File: src/rtl/snoop_bus_arbiter_if.sv
// snoop_bus_arbiter_if
// Bundles the request, snoop-broadcast and completion signals that run
// between the per-core cache controllers and the snoop bus arbiter.
//   req_valid/req_type/req_addr   : per-core coherence requests
//   req_grant                     : one-hot acceptance pulse
//   snoop_valid/type/addr/mask    : broadcast of the granted request
//   snoop_ack/hit/provide         : per-core snoop responses
//   done_*                        : completion returned to the requester
// Modports: slave = arbiter side, master = cache-controller side.
interface snoop_bus_arbiter_if #(
    parameter int NCORES = 4,
    parameter int ADDR_W = 64
);
    localparam int ID_W = (NCORES > 1) ? $clog2(NCORES) : 1;

    logic [NCORES-1:0]        req_valid;
    logic [2*NCORES-1:0]      req_type;
    logic [ADDR_W*NCORES-1:0] req_addr;
    logic [NCORES-1:0]        req_grant;
    logic                     snoop_valid;
    logic [1:0]               snoop_type;
    logic [ADDR_W-1:0]        snoop_addr;
    logic [NCORES-1:0]        snoop_mask;
    logic [NCORES-1:0]        snoop_ack;
    logic [NCORES-1:0]        snoop_hit;
    logic [NCORES-1:0]        snoop_provide;
    logic [NCORES-1:0]        done_valid;
    logic [ID_W-1:0]          done_supplier;
    logic                     done_from_mem;
    logic                     done_shared;
    logic                     done_timeout;

    modport slave (
        input  req_valid, req_type, req_addr,
        input  snoop_ack, snoop_hit, snoop_provide,
        output req_grant,
        output snoop_valid, snoop_type, snoop_addr, snoop_mask,
        output done_valid, done_supplier, done_from_mem, done_shared, done_timeout
    );

    modport master (
        output req_valid, req_type, req_addr,
        output snoop_ack, snoop_hit, snoop_provide,
        input  req_grant,
        input  snoop_valid, snoop_type, snoop_addr, snoop_mask,
        input  done_valid, done_supplier, done_from_mem, done_shared, done_timeout
    );
endinterface

File: src/rtl/snoop_bus_arbiter.sv
// snoop_bus_arbiter
// Serialises coherence requests from NCORES private MOESI caches onto one
// shared snoop bus. A round-robin winner is latched, broadcast to all other
// cores, their responses are collected, and a single completion naming the
// data supplier (or memory) is returned to the requester.
// Ports:
//   clk   : rising-edge clock
//   rst_n : asynchronous active-low reset
//   bus   : snoop_bus_arbiter_if.slave (requests, snoop broadcast/responses,
//           completion)
module snoop_bus_arbiter #(
    parameter int NCORES        = 4,
    parameter int ADDR_W        = 64,
    parameter int SNOOP_TIMEOUT = 15
) (
    input  logic              clk,
    input  logic              rst_n,
    snoop_bus_arbiter_if.slave bus
);
    localparam int         ID_W         = (NCORES > 1) ? $clog2(NCORES) : 1;
    localparam logic [1:0] TYPE_READ    = 2'b01;
    localparam logic [1:0] TYPE_UPGRADE = 2'b11;
    localparam logic [7:0] TIMEOUT_CNT  = 8'(SNOOP_TIMEOUT);

    typedef enum logic [1:0] {
        ST_IDLE  = 2'd0,
        ST_SNOOP = 2'd1,
        ST_DONE  = 2'd2
    } state_t;

    state_t              r_state;
    state_t              w_state_next;
    logic [ID_W-1:0]     r_winner;
    logic [ID_W-1:0]     r_last;
    logic [1:0]          r_type;
    logic [ADDR_W-1:0]   r_addr;
    logic [NCORES-1:0]   r_mask;
    logic [NCORES-1:0]   r_ack;
    logic [NCORES-1:0]   r_hit;
    logic [NCORES-1:0]   r_prov;
    logic [7:0]          r_cnt;
    logic [NCORES-1:0]   r_grant;
    logic [NCORES-1:0]   r_done_valid;
    logic [ID_W-1:0]     r_supplier;
    logic                r_from_mem;
    logic                r_shared;
    logic                r_timeout;

    logic [NCORES-1:0]   w_eligible;
    logic                w_found;
    logic [ID_W-1:0]     w_pick;
    logic [1:0]          w_sel_type;
    logic [ADDR_W-1:0]   w_sel_addr;
    logic [NCORES-1:0]   w_new_ack;
    logic [NCORES-1:0]   w_ack_all;
    logic [NCORES-1:0]   w_hit_all;
    logic [NCORES-1:0]   w_prov_all;
    logic                w_all_acked;
    logic [7:0]          w_cnt_next;
    logic                w_expired;
    logic [ID_W-1:0]     w_lowest;

    // A type of 00 means the core has nothing to arbitrate for.
    always_comb begin
        w_eligible = '0;
        for (int i = 0; i < NCORES; i++) begin
            w_eligible[i] = bus.req_valid[i] && (bus.req_type[2*i +: 2] != 2'b00);
        end
    end

    // Round-robin search starting one past the last granted core.
    always_comb begin : rr_pick
        logic [ID_W-1:0] w_idx;
        w_found = 1'b0;
        w_pick  = '0;
        w_idx   = '0;
        for (int k = 1; k <= NCORES; k++) begin
            w_idx = ID_W'((int'(r_last) + k) % NCORES);
            if (!w_found && w_eligible[w_idx]) begin
                w_found = 1'b1;
                w_pick  = w_idx;
            end
        end
    end

    always_comb begin
        w_sel_type = 2'b00;
        w_sel_addr = '0;
        for (int i = 0; i < NCORES; i++) begin
            if (w_pick == ID_W'(i)) begin
                w_sel_type = bus.req_type[2*i +: 2];
                w_sel_addr = bus.req_addr[ADDR_W*i +: ADDR_W];
            end
        end
    end

    // Only the first ack from each masked core counts; hit/provide ride on it.
    assign w_new_ack   = bus.snoop_ack & r_mask & ~r_ack;
    assign w_ack_all   = r_ack  | w_new_ack;
    assign w_hit_all   = r_hit  | (bus.snoop_hit     & w_new_ack);
    assign w_prov_all  = r_prov | (bus.snoop_provide & w_new_ack);
    assign w_all_acked = (w_ack_all == r_mask);
    assign w_cnt_next  = r_cnt + 8'd1;
    assign w_expired   = (w_cnt_next == TIMEOUT_CNT);

    always_comb begin
        w_lowest = '0;
        for (int i = NCORES - 1; i >= 0; i--) begin
            if (w_prov_all[i]) begin
                w_lowest = ID_W'(i);
            end
        end
    end

    always_comb begin
        w_state_next = r_state;
        case (r_state)
            ST_IDLE:  if (w_found) w_state_next = ST_SNOOP;
            ST_SNOOP: if (w_all_acked || w_expired) w_state_next = ST_DONE;
            ST_DONE:  w_state_next = ST_IDLE;
            default:  w_state_next = ST_IDLE;
        endcase
    end

    always_ff @(posedge clk or negedge rst_n) begin
        if (!rst_n) begin
            r_state <= ST_IDLE;
        end else begin
            r_state <= w_state_next;
        end
    end

    // Grant and completion strobes default low so each is a single-cycle pulse.
    always_ff @(posedge clk or negedge rst_n) begin
        if (!rst_n) begin
            r_winner     <= '0;
            r_last       <= ID_W'(NCORES - 1);
            r_type       <= 2'b00;
            r_addr       <= '0;
            r_mask       <= '0;
            r_ack        <= '0;
            r_hit        <= '0;
            r_prov       <= '0;
            r_cnt        <= '0;
            r_grant      <= '0;
            r_done_valid <= '0;
            r_supplier   <= '0;
            r_from_mem   <= 1'b0;
            r_shared     <= 1'b0;
            r_timeout    <= 1'b0;
        end else begin
            r_grant      <= '0;
            r_done_valid <= '0;
            r_supplier   <= '0;
            r_from_mem   <= 1'b0;
            r_shared     <= 1'b0;
            r_timeout    <= 1'b0;
            case (r_state)
                ST_IDLE: begin
                    if (w_found) begin
                        r_winner <= w_pick;
                        r_type   <= w_sel_type;
                        r_addr   <= w_sel_addr;
                        r_mask   <= ~(NCORES'(1) << w_pick);
                        r_ack    <= '0;
                        r_hit    <= '0;
                        r_prov   <= '0;
                        r_cnt    <= '0;
                        r_grant  <= NCORES'(1) << w_pick;
                    end
                end
                ST_SNOOP: begin
                    r_ack  <= w_ack_all;
                    r_hit  <= w_hit_all;
                    r_prov <= w_prov_all;
                    r_cnt  <= w_cnt_next;
                    if (w_all_acked || w_expired) begin
                        r_done_valid <= NCORES'(1) << r_winner;
                        r_supplier   <= (r_type == TYPE_UPGRADE) ? '0 : w_lowest;
                        r_from_mem   <= (r_type != TYPE_UPGRADE) && (w_prov_all == '0);
                        r_shared     <= (r_type == TYPE_READ) && (w_hit_all != '0);
                        // A full set of acks on the final cycle is a normal completion.
                        r_timeout    <= !w_all_acked;
                        r_last       <= r_winner;
                    end
                end
                default: begin
                end
            endcase
        end
    end

    assign bus.req_grant     = r_grant;
    assign bus.snoop_valid   = (r_state == ST_SNOOP);
    assign bus.snoop_type    = r_type;
    assign bus.snoop_addr    = r_addr;
    assign bus.snoop_mask    = r_mask;
    assign bus.done_valid    = r_done_valid;
    assign bus.done_supplier = r_supplier;
    assign bus.done_from_mem = r_from_mem;
    assign bus.done_shared   = r_shared;
    assign bus.done_timeout  = r_timeout;

endmodule

File: src/flat_wrapper.sv
// flat-port wrapper written by rule: the top's interface ports become plain ports
module snoop_bus_arbiter_flat 
#(
    parameter int NCORES        = 4,
    parameter int ADDR_W        = 64,
    parameter int SNOOP_TIMEOUT = 15
)
  (clk, rst_n, bus_req_valid, bus_req_type, bus_req_addr, bus_snoop_ack, bus_snoop_hit, bus_snoop_provide, bus_req_grant, bus_snoop_valid, bus_snoop_type, bus_snoop_addr, bus_snoop_mask, bus_done_valid, bus_done_supplier, bus_done_from_mem, bus_done_shared, bus_done_timeout);
  snoop_bus_arbiter_if #(.NCORES(NCORES), .ADDR_W(ADDR_W)) bus_i ();
  input  logic clk;
  input  logic rst_n;
  input wire logic [$bits(bus_i.req_valid)-1:0] bus_req_valid;
  input wire logic [$bits(bus_i.req_type)-1:0] bus_req_type;
  input wire logic [$bits(bus_i.req_addr)-1:0] bus_req_addr;
  input wire logic [$bits(bus_i.snoop_ack)-1:0] bus_snoop_ack;
  input wire logic [$bits(bus_i.snoop_hit)-1:0] bus_snoop_hit;
  input wire logic [$bits(bus_i.snoop_provide)-1:0] bus_snoop_provide;
  output wire logic [$bits(bus_i.req_grant)-1:0] bus_req_grant;
  output wire logic [$bits(bus_i.snoop_valid)-1:0] bus_snoop_valid;
  output wire logic [$bits(bus_i.snoop_type)-1:0] bus_snoop_type;
  output wire logic [$bits(bus_i.snoop_addr)-1:0] bus_snoop_addr;
  output wire logic [$bits(bus_i.snoop_mask)-1:0] bus_snoop_mask;
  output wire logic [$bits(bus_i.done_valid)-1:0] bus_done_valid;
  output wire logic [$bits(bus_i.done_supplier)-1:0] bus_done_supplier;
  output wire logic [$bits(bus_i.done_from_mem)-1:0] bus_done_from_mem;
  output wire logic [$bits(bus_i.done_shared)-1:0] bus_done_shared;
  output wire logic [$bits(bus_i.done_timeout)-1:0] bus_done_timeout;
  assign bus_i.req_valid = bus_req_valid;
  assign bus_i.req_type = bus_req_type;
  assign bus_i.req_addr = bus_req_addr;
  assign bus_i.snoop_ack = bus_snoop_ack;
  assign bus_i.snoop_hit = bus_snoop_hit;
  assign bus_i.snoop_provide = bus_snoop_provide;
  assign bus_req_grant = bus_i.req_grant;
  assign bus_snoop_valid = bus_i.snoop_valid;
  assign bus_snoop_type = bus_i.snoop_type;
  assign bus_snoop_addr = bus_i.snoop_addr;
  assign bus_snoop_mask = bus_i.snoop_mask;
  assign bus_done_valid = bus_i.done_valid;
  assign bus_done_supplier = bus_i.done_supplier;
  assign bus_done_from_mem = bus_i.done_from_mem;
  assign bus_done_shared = bus_i.done_shared;
  assign bus_done_timeout = bus_i.done_timeout;
  snoop_bus_arbiter #(.NCORES(NCORES), .ADDR_W(ADDR_W), .SNOOP_TIMEOUT(SNOOP_TIMEOUT)) u_core (.clk(clk), .rst_n(rst_n), .bus(bus_i));
endmodule
File: config.mk
export PLATFORM = ihp-sg13g2
export DESIGN_NAME = snoop_bus_arbiter_flat
export DESIGN_NICKNAME = d
export VERILOG_FILES = /design/src/rtl/snoop_bus_arbiter_if.sv /design/src/rtl/snoop_bus_arbiter.sv /design/src/flat_wrapper.sv
export SDC_FILE = /design/constraint.sdc
export NUM_CORES = 1
export LEC_CHECK = 0
export ABC_AREA = 1
export BUFFER_PORTS_ARGS = -buffer_cell sg13g2_buf_2
export CORE_ASPECT_RATIO = 0.75
export CORE_MARGIN = 20
export CORE_UTILIZATION = 50
export DETAILED_ROUTE_END_ITERATION = 8
export PLACE_DENSITY = 0.86
export SKIP_CTS_REPAIR_TIMING = 1
export SLEW_MARGIN = 20
export SYNTH_ARGS = -nofsm -noshare
export SYNTH_HDL_FRONTEND = slang
export SYNTH_SLANG_ARGS = --single-unit
File: constraint.sdc
create_clock -name clk -period 1.7 [get_ports clk]
set_input_delay 0.255 -clock clk [delete_from_list [all_inputs] [get_ports clk]]
set_output_delay 0.255 -clock clk [all_outputs]
set_load 0.05 [all_outputs]
==> flow_results.xml, run 1 <==
<?xml version="1.0" encoding="UTF-8"?>
<metrics>
  <group name="status">
    <metric name="result_of_the_run" unit="">finished with violations</metric>
    <metric name="violated_checks" unit="">fanout limit</metric>
  </group>
  <group name="placement">
    <metric name="place.port_buffers" unit="">365</metric>
    <metric name="gp_congestion" unit="">0.6428</metric>
    <metric name="dp_hpwl" unit="microns">34610</metric>
    <metric name="post-place-cells" unit="">1453</metric>
    <metric name="dpl-instance-area" unit="sq mm">0.01712</metric>
  </group>
  <group name="floorplan">
    <metric name="floorplan.die.width" unit="microns">226.3</metric>
    <metric name="tap-cell-count" unit="">0</metric>
    <metric name="placementRows" unit="">36</metric>
    <metric name="io_pins" unit="">366</metric>
    <metric name="effective_utilization_at_floorplan" unit="">0.5147</metric>
    <metric name="floorplan.die.height" unit="microns">179.7</metric>
    <metric name="fp.dieArea" unit="sq mm">0.04066</metric>
    <metric name="design.core.area" unit="sq mm">0.02528</metric>
  </group>
  <group name="worst_setup_path">
    <metric name="worst_path_required" unit="ns">1.87</metric>
    <metric name="timing_worst_setup_path_type" unit="">flop to flop</metric>
    <metric name="critPathCaptureType" unit="">flop</metric>
    <metric name="setup.reg_to_reg.worst_slack" unit="ns">0.08</metric>
    <metric name="timing.reg2reg.worst_path_depth" unit="">15</metric>
    <metric name="r2r_start" unit="">u_core.r_last[0]</metric>
    <metric name="reg2reg_to" unit="">u_core.bus.snoop_addr[62]</metric>
    <metric name="critical_path.startpoint_type" unit="">flop</metric>
    <metric name="cp_data_arrival_time" unit="ns">1.78</metric>
    <metric name="critical_path.max_fanout" unit="">8</metric>
  </group>
  <group name="timing">
    <metric name="fanout_violations" unit="">1</metric>
    <metric name="achievable-frequency" unit="GHz">0.6189</metric>
    <metric name="relative_slew_slack" unit="">0.8943</metric>
    <metric name="setup_violations" unit="">0</metric>
    <metric name="rsz0062_at_grt" unit="">yes</metric>
    <metric name="finClkSkew" unit="ns">0.005298</metric>
    <metric name="final-max-slew-violation-count" unit="">0</metric>
    <metric name="worst-slew-pin-transition" unit="ns">0.2651</metric>
    <metric name="period_minus_slack" unit="ns">1.616</metric>
    <metric name="final_min_period_over_clock_period" unit="">0.9504</metric>
    <metric name="final_hold_viol_count" unit="">0</metric>
  </group>
  <group name="clock_network">
    <metric name="htree_levels" unit="">4</metric>
    <metric name="clkSinkCount" unit="">109</metric>
    <metric name="clk_pin_slew" unit="ns">0.03</metric>
    <metric name="numCtsBuffers" unit="">17</metric>
    <metric name="clk-insertion-delay-late" unit="ns">0.29</metric>
    <metric name="cts_tree" unit="">done</metric>
    <metric name="clockRootBuffer" unit="">sg13g2_buf_8</metric>
    <metric name="max-clock-path-buffers" unit="">2</metric>
  </group>
  <group name="routing">
    <metric name="wl_metal4" unit="microns">1682</metric>
    <metric name="detailed_routed_wire_length_on_metal3" unit="microns">20240</metric>
    <metric name="wire_per_inst" unit="microns">27.76</metric>
    <metric name="final_antenna_net_count" unit="">0</metric>
    <metric name="drtPass1Iterations" unit="">5</metric>
    <metric name="drt_first_iter_violations" unit="">521</metric>
    <metric name="dr_total_vias" unit="">8391</metric>
    <metric name="route.final.wire_length" unit="microns">41030</metric>
    <metric name="avgViaCountPerCell" unit="">5.677</metric>
    <metric name="drt-metal2-wl" unit="microns">19010</metric>
    <metric name="drc" unit="">0</metric>
    <metric name="route.top_layer_used" unit="">Metal5</metric>
  </group>
  <group name="yosys">
    <metric name="yosys_warnings" unit="">1</metric>
    <metric name="syn-instance-count" unit="">991</metric>
    <metric name="postSynthRegisterBits" unit="">109</metric>
    <metric name="synth_seq_area_share" unit="">0.4104</metric>
    <metric name="post_synth.cell_area_avg" unit="sq um">13.13</metric>
    <metric name="synth_nets" unit="">1273</metric>
    <metric name="post_synth_instance_area" unit="sq mm">0.01301</metric>
    <metric name="synthDistinctLibCells" unit="">32</metric>
    <metric name="synth_ff_type" unit="">sg13g2_dfrbpq_1</metric>
  </group>
  <group name="flow_run">
    <metric name="maxCapViolations" unit="">0</metric>
  </group>
  <group name="final_layout">
    <metric name="register_area" unit="sq mm">0.005342</metric>
    <metric name="final_area" unit="sq mm">0.01807</metric>
    <metric name="num-nets-final" unit="">1759</metric>
    <metric name="fillerInstances" unit="">1217</metric>
    <metric name="finalNonFillerCells" unit="">1478</metric>
    <metric name="synthToLayoutAreaGrowth" unit="%">38.88</metric>
    <metric name="drive_gt1_frac" unit="">0.3437</metric>
    <metric name="diodes" unit="">0</metric>
    <metric name="multiInputGateArea" unit="sq mm">0.006372</metric>
  </group>
  <group name="global_route">
    <metric name="grt_antenna_before_repair" unit="">0</metric>
    <metric name="grt.overflow.total" unit="">0</metric>
    <metric name="grt_max_degree" unit="">17</metric>
    <metric name="groute.usage.overall" unit="">0.1321</metric>
    <metric name="first_global_vias" unit="">8656</metric>
    <metric name="grt_pass1_wl" unit="microns">60600</metric>
  </group>
  <group name="min_path">
    <metric name="min_path_type" unit="">input pin to async pin</metric>
  </group>
</metrics>
[metrics by stage]
stage	util	setup WS, ns	hold WS, ns	setup TNS [ns]
floorplan	-	0.3498	0.2648	0
global placement	0.6769	0.02161	0.2767	0
detailed placement	0.6771	-0.1461	0.2800	-2.288
CTS	0.7074	-0.1501	0.1758	-1.810
global route	0.7148	-0.02388	0.1774	-0.09894
finish	0.7148	0.08436	0.1936	0
[flip-flops by register name, summed over array words and instances (netlist names)]
name	cells
u_core.r_ack	4
u_core.r_prov	4
u_core.r_cnt	8
u_core.bus.done_shared	1
u_core.bus.done_supplier	2
u_core.bus.req_grant	4
u_core.r_last	2
u_core.r_winner	2
u_core.bus.done_valid	4
u_core.bus.snoop_mask	4
u_core.r_state	2
u_core.bus.snoop_addr	64
u_core.bus.done_timeout	1
u_core.bus.done_from_mem	1
u_core.bus.snoop_type	2
u_core.r_hit	4
[cell type report]
| type | instances | share of cell area |
|---|---|---|
| multi-input combinational | 736 | 0.3526 |
| sequential | 109 | 0.2956 |
| timing repair buffer | 538 | 0.2849 |
| clock buffer | 17 | 0.04147 |
| inverter | 75 | 0.02450 |
| clock inverter | 3 | 0.0009037 |
[worst max path at each step]
stage	from	depth (start not counted)	endpoint
after floorplan	bus_req_type[4]	15	u_core.bus.snoop_addr[4]
after global placement	bus_req_type[4]	14	u_core.bus.snoop_addr[60]
after detailed placement	bus_req_type[5]	17	u_core.bus.snoop_addr[62]
after CTS	u_core.r_last[0]	14	u_core.bus.snoop_addr[62]
after global routing	u_core.r_last[0]	15	u_core.bus.snoop_addr[62]
final	u_core.r_last[0]	15	u_core.bus.snoop_addr[62]
[cells in the final DEF (no fill, tap or decap)]
cell	n
sg13g2_a21oi_1	52
sg13g2_and3_1	4
sg13g2_inv_8	2
sg13g2_nor4_1	4
sg13g2_inv_4	1
sg13g2_nand3b_1	2
sg13g2_nand2b_1	15
sg13g2_buf_4	10
sg13g2_or4_1	1
sg13g2_xor2_1	1
sg13g2_inv_1	73
sg13g2_dfrbpq_2	1
sg13g2_nand4_1	2
sg13g2_nand3_1	169
sg13g2_buf_8	28
sg13g2_nor2b_1	41
sg13g2_nor4_2	1
sg13g2_dfrbpq_1	108
sg13g2_xnor2_1	2
sg13g2_and2_1	2
sg13g2_buf_1	99
sg13g2_o21ai_1	8
sg13g2_a22oi_1	2
sg13g2_nor2_2	21
sg13g2_nand2_2	10
sg13g2_nor3_1	86
sg13g2_inv_2	2
sg13g2_buf_16	16
sg13g2_nor3_2	12
sg13g2_nand2_1	174
sg13g2_nor2b_2	2
sg13g2_nor2_1	122
sg13g2_a21o_1	3
sg13g2_buf_2	402
[synth_stat cells (3+ instances only)]
library cell | number | share of area
sg13g2_buf_1 | 14 | 0.0078
sg13g2_o21ai_1 | 8 | 0.0056
sg13g2_nor2b_1 | 42 | 0.029
sg13g2_nor2_1 | 123 | 0.069
sg13g2_buf_2 | 31 | 0.022
sg13g2_inv_1 | 70 | 0.029
sg13g2_buf_8 | 17 | 0.031
sg13g2_a21o_1 | 3 | 0.0029
sg13g2_nand2_2 | 8 | 0.0067
sg13g2_nand2b_1 | 15 | 0.010
sg13g2_and3_1 | 4 | 0.0039
sg13g2_nand3_1 | 169 | 0.12
sg13g2_nor4_1 | 4 | 0.0033
sg13g2_buf_4 | 9 | 0.010
sg13g2_nor3_1 | 92 | 0.064
sg13g2_nand2_1 | 176 | 0.098
sg13g2_nor2_2 | 20 | 0.017
sg13g2_dfrbpq_1 | 109 | 0.41
sg13g2_nor3_2 | 6 | 0.0075
sg13g2_a21oi_1 | 52 | 0.036
[worst max-delay path, cell delays in order, from the launching register on]
cell,delay [ns]
sg13g2_dfrbpq_2,0.27
sg13g2_xor2_1,0.17
sg13g2_inv_2,0.07
sg13g2_nand2_2,0.06
sg13g2_nand2_2,0.05
sg13g2_nand2_1,0.04
sg13g2_nand3_1,0.09
sg13g2_nand2_2,0.07
sg13g2_buf_4,0.13
sg13g2_buf_8,0.09
sg13g2_buf_4,0.11
sg13g2_buf_2,0.10
sg13g2_nand3_1,0.07
sg13g2_nand2_1,0.06
sg13g2_nor3_2,0.04
sg13g2_nor2b_1,0.06
[kinds of logic (layout without fill, tap and decap cells)]
logic type | count (synthesis) | after routing | share of synthesized area
simple gates | 668 | 668 | 0.4355
buf+inv | 146 | 633 | 0.1043
flops | 109 | 109 | 0.4104
compound gates | 65 | 65 | 0.04643
xor+xnor | 3 | 3 | 0.003347
[layer usage]
metal   vias up  track usage
Metal1     4290            -
Metal5        -    0.0007654
Metal2     3818       0.3023
Metal3      271       0.2292
Metal4       12     0.005019
Power of run 1 is left out: the tool's default activity adds up to more than one toggle a clock period on the data nets, which glitch-free logic cannot reach.
==> run 2, diff against run 1 <==
==> constraint.sdc (replaced) <==
create_clock -name clk -period 1.7 [get_ports clk]
set_input_delay 0.17 -clock clk [delete_from_list [all_inputs] [get_ports clk]]
set_output_delay 0.17 -clock clk [all_outputs]
set_load 0.05 [all_outputs]
==> run 2 against run 1 <==
  * The run still ends with fanout limit unresolved
  * First-iteration DRC count grew 2.3%
  * Sequential share of layout area grew 0.11 points
  * Global-route usage shrank 0.11 points
  * Routed wire length is essentially flat
  * Largest cell class unchanged
  * Highest routed layer unchanged
==> flow_results.xml, run 2 (same netlist as run 1, synthesis figures left out) <==
<?xml version="1.0" encoding="UTF-8"?>
<metrics>
  <group name="status">
    <metric name="result_of_the_run" unit="">finished with violations</metric>
    <metric name="violated_checks" unit="">fanout limit</metric>
  </group>
  <group name="worst_setup_path">
    <metric name="cp_data_arrival_time" unit="ns">1.79</metric>
    <metric name="slowest_delay" unit="ns">0.27</metric>
    <metric name="timing.critical_path.mode_cell" unit="">sg13g2_nand3_1</metric>
    <metric name="timing.reg2reg.worst_path_depth" unit="">14</metric>
    <metric name="reg2reg_to" unit="">u_core.bus.snoop_addr[4]</metric>
    <metric name="timing_worst_setup_path_type" unit="">flop to flop</metric>
    <metric name="worst_path_required" unit="ns">1.88</metric>
    <metric name="critical_path.startpoint_type" unit="">flop</metric>
    <metric name="critPathCaptureType" unit="">flop</metric>
    <metric name="critical_path.max_fanout" unit="">8</metric>
    <metric name="crit_path_slowest_cell" unit="">sg13g2_dfrbpq_2</metric>
    <metric name="timing.critical_path.cells" unit="">xor2_1 &gt; inv_2 &gt; nand2_2 &gt; inv_1 &gt; nand3_1 &gt; nand3_1 &gt; buf_2 &gt; buf_8 &gt; buf_8 &gt; buf_2 &gt; nand3_1 &gt; nand3_1 &gt; nor2b_1 &gt; nor2_1</metric>
    <metric name="r2r_start" unit="">u_core.r_last[0]</metric>
    <metric name="setup.reg_to_reg.worst_slack" unit="ns">0.08</metric>
  </group>
  <group name="timing">
    <metric name="setup_violations" unit="">0</metric>
    <metric name="worst-slew-pin-transition" unit="ns">0.2815</metric>
    <metric name="period_minus_slack" unit="ns">1.617</metric>
    <metric name="final_hold_viol_count" unit="">0</metric>
    <metric name="minimum_hold_slack" unit="ns">0.09797</metric>
    <metric name="final-max-slew-violation-count" unit="">0</metric>
    <metric name="relative_slew_slack" unit="">0.8877</metric>
    <metric name="final_min_period_over_clock_period" unit="">0.9509</metric>
    <metric name="fanout_violations" unit="">1</metric>
    <metric name="achievable-frequency" unit="GHz">0.6186</metric>
    <metric name="finClkSkew" unit="ns">0.004227</metric>
    <metric name="rsz0062_at_grt" unit="">yes</metric>
  </group>
  <group name="final_layout">
    <metric name="final_area" unit="sq mm">0.01800</metric>
    <metric name="num-nets-final" unit="">1738</metric>
    <metric name="fillerInstances" unit="">1235</metric>
    <metric name="postLayoutCoreUtil" unit="">0.7122</metric>
    <metric name="flip_flop_count_of_the_largest_register_all_copies_and_words_added" unit="">64</metric>
    <metric name="drive_gt1_frac" unit="">0.3590</metric>
    <metric name="finalNonFillerCells" unit="">1457</metric>
    <metric name="synthToLayoutAreaGrowth" unit="%">38.36</metric>
    <metric name="diodes" unit="">0</metric>
    <metric name="layout_common_cells" unit="">sg13g2_buf_2, sg13g2_nand3_1, sg13g2_nand2_1</metric>
    <metric name="final_common_cell" unit="">sg13g2_buf_2</metric>
  </group>
  <group name="floorplan">
    <metric name="placementRows" unit="">36</metric>
    <metric name="tap-cell-count" unit="">0</metric>
    <metric name="floorplan.die.width" unit="microns">226.3</metric>
    <metric name="floorplan.die.height" unit="microns">179.7</metric>
    <metric name="fp.dieArea" unit="sq mm">0.04066</metric>
    <metric name="design.core.area" unit="sq mm">0.02528</metric>
    <metric name="effective_utilization_at_floorplan" unit="">0.5147</metric>
    <metric name="io_pins" unit="">366</metric>
  </group>
  <group name="placement">
    <metric name="gp_congestion" unit="">0.6436</metric>
    <metric name="dp_hpwl" unit="microns">34360</metric>
    <metric name="place.port_buffers" unit="">365</metric>
    <metric name="dpl-instance-area" unit="sq mm">0.01688</metric>
    <metric name="post-place-cells" unit="">1432</metric>
  </group>
  <group name="global_route">
    <metric name="grt_max_degree" unit="">17</metric>
    <metric name="first_global_vias" unit="">8700</metric>
    <metric name="groute.usage.overall" unit="">0.1310</metric>
    <metric name="grt_pass1_wl" unit="microns">60410</metric>
    <metric name="grt.overflow.total" unit="">0</metric>
    <metric name="grt_antenna_before_repair" unit="">0</metric>
  </group>
  <group name="routing">
    <metric name="wire_per_inst" unit="microns">28.16</metric>
    <metric name="drt_first_iter_violations" unit="">533</metric>
    <metric name="dr_total_vias" unit="">8335</metric>
    <metric name="final_antenna_net_count" unit="">0</metric>
    <metric name="route.final.wire_length" unit="microns">41020</metric>
    <metric name="drtPass1Iterations" unit="">4</metric>
    <metric name="avgViaCountPerCell" unit="">5.721</metric>
    <metric name="drc" unit="">0</metric>
  </group>
  <group name="min_path">
    <metric name="timing.hold.worst_endpoint" unit="">u_core.r_prov[3]</metric>
    <metric name="worstHoldPathCells" unit="">3</metric>
    <metric name="min_path_type" unit="">input pin to flop</metric>
    <metric name="min-delay-start" unit="">bus_snoop_provide[3]</metric>
  </group>
  <group name="clock_network">
    <metric name="clkSinkCount" unit="">109</metric>
    <metric name="max-clock-path-buffers" unit="">2</metric>
    <metric name="cts_tree" unit="">done</metric>
    <metric name="clk-insertion-delay-late" unit="ns">0.29</metric>
    <metric name="htree_levels" unit="">4</metric>
    <metric name="clk_pin_slew" unit="ns">0.03</metric>
    <metric name="clockRootBuffer" unit="">sg13g2_buf_8</metric>
    <metric name="numCtsBuffers" unit="">17</metric>
  </group>
  <group name="flow_run">
    <metric name="maxCapViolations" unit="">0</metric>
  </group>
</metrics>
run 2: cell types whose count changed in the layout (fill, tap and decap cells not counted):
cell            before  now
sg13g2_buf_1        99   83
sg13g2_buf_2       402  396
sg13g2_buf_4        10   12
sg13g2_buf_8        28   27
sg13g2_nand2_1     174  166
sg13g2_nand2_2      10   18
sg13g2_nor2_1      122  120
sg13g2_nor2_2       21   23
sg13g2_nor2b_1      41   38
sg13g2_nor2b_2       2    5
sg13g2_nor3_1       86   79
sg13g2_nor3_2       12   19
run 2: routing by layer:
metal,global-route usage,routed length (microns)
Metal2,0.2975,19270
Metal3,0.2328,20350
Metal4,0.0001115,1323
Metal5,0.0006803,83
run 2: worst max-delay path by stage:
stage / start / to / slack (ns) / depth (start not counted)
final: u_core.r_last[0] / u_core.bus.snoop_addr[4] / 0.08 / 14
after global routing: u_core.r_last[0] / u_core.bus.snoop_addr[26] / -0.07 / 16
after CTS: u_core.r_last[0] / u_core.bus.snoop_addr[12] / -0.18 / 15
after detailed placement: u_core.r_last[0] / u_core.bus.snoop_addr[12] / -0.13 / 16
after global placement: u_core.r_last[0] / u_core.bus.snoop_addr[56] / 0.008 / 13
after floorplan: u_core.r_last[0] / u_core.bus.snoop_addr[4] / 0.36 / 15
run 2: final cells by class:
cell class	instances	area [sq um]	share of cell area
flip-flops and latches	109	5342	0.2967
inverters	75	442.7	0.02459
repair buffers	517	4982	0.2768
clock buffers	17	749.3	0.04162
multi-input cells	736	6470	0.3594
clock inverters	3	16.33	0.0009071
run 2: metrics by stage:
stage               worst slack, ns  setup TNS, ns
global placement           0.008182              0
global route               -0.06602        -0.7839
CTS                         -0.1769         -4.532
floorplan                    0.3639              0
finish                      0.08349              0
detailed placement          -0.1317         -1.813
run 2: critical path, delay by kind of cell (launching register included):
family / cells / cell delay (ns)
buffers and inverters: 6 / 0.49
flip-flops: 1 / 0.27
AND/OR/NAND/NOR: 7 / 0.55
XOR/XNOR: 1 / 0.18
Power of run 2 is left out for the same reason.
==> run 3, diff against run 2 <==
Settings changed: CORE_ASPECT_RATIO 0.75 to 0.5.
==> run 3 against run 2 <==
  * The run still ends with fanout limit unresolved
  * Clock skew grew 0.0043 ns
  * Core utilization grew 0.27 points
  * Register-to-register slack lost 0.02 ns
  * Non-clock buffer count grew 3
  * Die area grew 1.6%
  * Critical path depth is the same
  * Via count grew 4.9%
  * Hold slack gained 0.039 ns
  * First-iteration DRC count grew 22%
  * Routed wire length grew 0.80%
==> flow_results.xml, run 3 (same netlist as run 1, synthesis figures left out) <==
<?xml version="1.0" encoding="UTF-8"?>
<metrics>
  <group name="final_layout">
    <metric name="synthToLayoutAreaGrowth" unit="%">37.04</metric>
    <metric name="final_area" unit="sq mm">0.01783</metric>
    <metric name="drive_gt1_frac" unit="">0.3418</metric>
    <metric name="num-nets-final" unit="">1741</metric>
    <metric name="diodes" unit="">0</metric>
    <metric name="flip_flop_count_of_the_largest_register_all_copies_and_words_added" unit="">64</metric>
    <metric name="final_common_cell" unit="">sg13g2_buf_2</metric>
    <metric name="layout_common_cells" unit="">sg13g2_buf_2, sg13g2_nand2_1, sg13g2_nand3_1</metric>
  </group>
  <group name="min_path">
    <metric name="min_path_type" unit="">input pin to flop</metric>
    <metric name="min-delay-start" unit="">bus_snoop_provide[3]</metric>
    <metric name="timing.hold.worst_endpoint" unit="">u_core.r_prov[3]</metric>
    <metric name="worstHoldPathCells" unit="">3</metric>
  </group>
  <group name="placement">
    <metric name="gp_congestion" unit="">0.6050</metric>
    <metric name="dpl-instance-area" unit="sq mm">0.01682</metric>
    <metric name="dp_hpwl" unit="microns">34890</metric>
    <metric name="place.port_buffers" unit="">365</metric>
  </group>
  <group name="timing">
    <metric name="period_minus_slack" unit="ns">1.635</metric>
    <metric name="final_hold_viol_count" unit="">0</metric>
    <metric name="worst-slew-pin-transition" unit="ns">0.2635</metric>
    <metric name="achievable-frequency" unit="GHz">0.6116</metric>
    <metric name="setup_violations" unit="">0</metric>
    <metric name="finClkSkew" unit="ns">0.008555</metric>
    <metric name="final-max-slew-violation-count" unit="">0</metric>
    <metric name="relative_slew_slack" unit="">0.8949</metric>
    <metric name="fanout_violations" unit="">1</metric>
    <metric name="final_min_period_over_clock_period" unit="">0.9618</metric>
    <metric name="rsz0062_at_grt" unit="">yes</metric>
  </group>
  <group name="routing">
    <metric name="avgViaCountPerCell" unit="">5.988</metric>
    <metric name="drc" unit="">0</metric>
    <metric name="drtPass1Iterations" unit="">5</metric>
    <metric name="detailed_routed_wire_length_on_metal3" unit="microns">14730</metric>
    <metric name="dr_total_vias" unit="">8742</metric>
    <metric name="route.final.wire_length" unit="microns">41350</metric>
    <metric name="wire_per_inst" unit="microns">28.32</metric>
    <metric name="final_antenna_net_count" unit="">0</metric>
    <metric name="drt_first_iter_violations" unit="">650</metric>
    <metric name="drt-metal2-wl" unit="microns">23150</metric>
    <metric name="wl_metal4" unit="microns">3435</metric>
  </group>
  <group name="worst_setup_path">
    <metric name="critical_path.max_fanout" unit="">8</metric>
    <metric name="r2r_start" unit="">u_core.r_last[0]</metric>
    <metric name="worst-path-buf-inv" unit="">6</metric>
    <metric name="critPathCaptureType" unit="">flop</metric>
    <metric name="setup.reg_to_reg.worst_slack" unit="ns">0.06</metric>
    <metric name="timing.reg2reg.worst_path_depth" unit="">14</metric>
    <metric name="timing.critical_path.cells" unit="">buf_8 &gt; xor2_1 &gt; inv_2 &gt; o21ai_1 &gt; nand2_1 &gt; nand3_1 &gt; buf_4 &gt; buf_1 &gt; buf_4 &gt; buf_2 &gt; nand3_1 &gt; nand2_1 &gt; nor3_2 &gt; nor2b_1</metric>
    <metric name="reg2reg_to" unit="">u_core.bus.snoop_addr[33]</metric>
    <metric name="critical_path.startpoint_type" unit="">flop</metric>
    <metric name="slowest_delay" unit="ns">0.20</metric>
    <metric name="crit_path_slowest_cell" unit="">sg13g2_dfrbpq_2</metric>
    <metric name="cp_data_arrival_time" unit="ns">1.81</metric>
    <metric name="timing_worst_setup_path_type" unit="">flop to flop</metric>
    <metric name="worst_path_required" unit="ns">1.87</metric>
    <metric name="crit_family" unit="">buffers and inverters</metric>
  </group>
  <group name="floorplan">
    <metric name="tap-cell-count" unit="">0</metric>
    <metric name="design.core.area" unit="sq mm">0.02494</metric>
    <metric name="effective_utilization_at_floorplan" unit="">0.5217</metric>
    <metric name="io_pins" unit="">366</metric>
    <metric name="floorplan.die.height" unit="microns">154.1</metric>
    <metric name="placementRows" unit="">29</metric>
    <metric name="fp.dieArea" unit="sq mm">0.04131</metric>
    <metric name="floorplan.die.width" unit="microns">268.1</metric>
  </group>
  <group name="clock_network">
    <metric name="cts_tree" unit="">done</metric>
    <metric name="clockRootBuffer" unit="">sg13g2_buf_8</metric>
    <metric name="clkSinkCount" unit="">109</metric>
    <metric name="max-clock-path-buffers" unit="">2</metric>
    <metric name="clk_pin_slew" unit="ns">0.03</metric>
    <metric name="numCtsBuffers" unit="">17</metric>
    <metric name="htree_levels" unit="">4</metric>
    <metric name="clk-insertion-delay-late" unit="ns">0.30</metric>
  </group>
  <group name="global_route">
    <metric name="first_global_vias" unit="">8367</metric>
    <metric name="grt_max_degree" unit="">17</metric>
    <metric name="grt.overflow.total" unit="">0</metric>
    <metric name="grt_antenna_before_repair" unit="">0</metric>
    <metric name="groute.usage.overall" unit="">0.1271</metric>
    <metric name="grt_pass1_wl" unit="microns">60830</metric>
  </group>
  <group name="status">
    <metric name="violated_checks" unit="">fanout limit</metric>
    <metric name="result_of_the_run" unit="">finished with violations</metric>
  </group>
  <group name="flow_run">
    <metric name="maxCapViolations" unit="">0</metric>
  </group>
</metrics>
==> run 3: cell types whose count changed in the layout (fill, tap and decap cells not counted), sizes merged <==
cell	delta
buf	+3
==> run 3: layout make-up <==
cell class	count	area, sq um
Fill cell	1182	7111
Inverter	75	442.7
Sequential cell	109	5342
Clock inverter	3	16.33
Multi-Input combinational cell	736	6372
Clock buffer	17	749.3
Timing Repair Buffer	520	4908
==> run 3: worst max-delay path by stage <==
stage,startpoint,endpoint,slack [ns],depth (start not counted)
after floorplan,u_core.r_last[0],u_core.bus.snoop_addr[4],0.36,15
after global placement,u_core.r_last[0],u_core.bus.snoop_addr[19],0.03,14
after detailed placement,u_core.r_last[0],u_core.bus.snoop_addr[19],-0.06,14
after CTS,u_core.r_last[0],u_core.bus.snoop_addr[19],-0.07,15
after global routing,u_core.r_last[0],u_core.bus.snoop_addr[41],-0.01,16
final,u_core.r_last[0],u_core.bus.snoop_addr[33],0.06,14
==> run 3: worst register-to-register path, stage delays in order, from the launching register on <==
cell and delay, ns:
sg13g2_dfrbpq_2 0.20, sg13g2_buf_8 0.09, sg13g2_xor2_1 0.15, sg13g2_inv_2 0.07, sg13g2_o21ai_1 0.11, sg13g2_nand2_1 0.09, sg13g2_nand3_1 0.07, sg13g2_buf_4 0.12
sg13g2_buf_1 0.07, sg13g2_buf_4 0.12, sg13g2_buf_2 0.14, sg13g2_nand3_1 0.12, sg13g2_nand2_1 0.07, sg13g2_nor3_2 0.04, sg13g2_nor2b_1 0.05
==> run 3: per-layer routing <==
layer,vias to the layer above,global-route usage,part of all wire
Metal2,4004,0.3575,0.56
Metal1,4251,-,-
Metal4,4,0.009862,0.083
Metal3,483,0.1655,0.36
Metal5,-,0,0.00073
==> run 3: per-stage QoR <==
stage                     instances  worst slack [ns]  hold slack, ns    util  setup TNS (ns)
after global placement         1434           0.03187          0.2767  0.6740               0
final                          1460           0.06486          0.1369  0.7149               0
after detailed placement       1436          -0.05732          0.2806  0.6746         -0.3715
after CTS                      1456          -0.07377          0.1002  0.7053         -0.5614
after floorplan                 991            0.3639          0.2648       -               0
after global routing           1460          -0.01106          0.1164  0.7149        -0.04402
Power of run 3 is left out for the same reason.
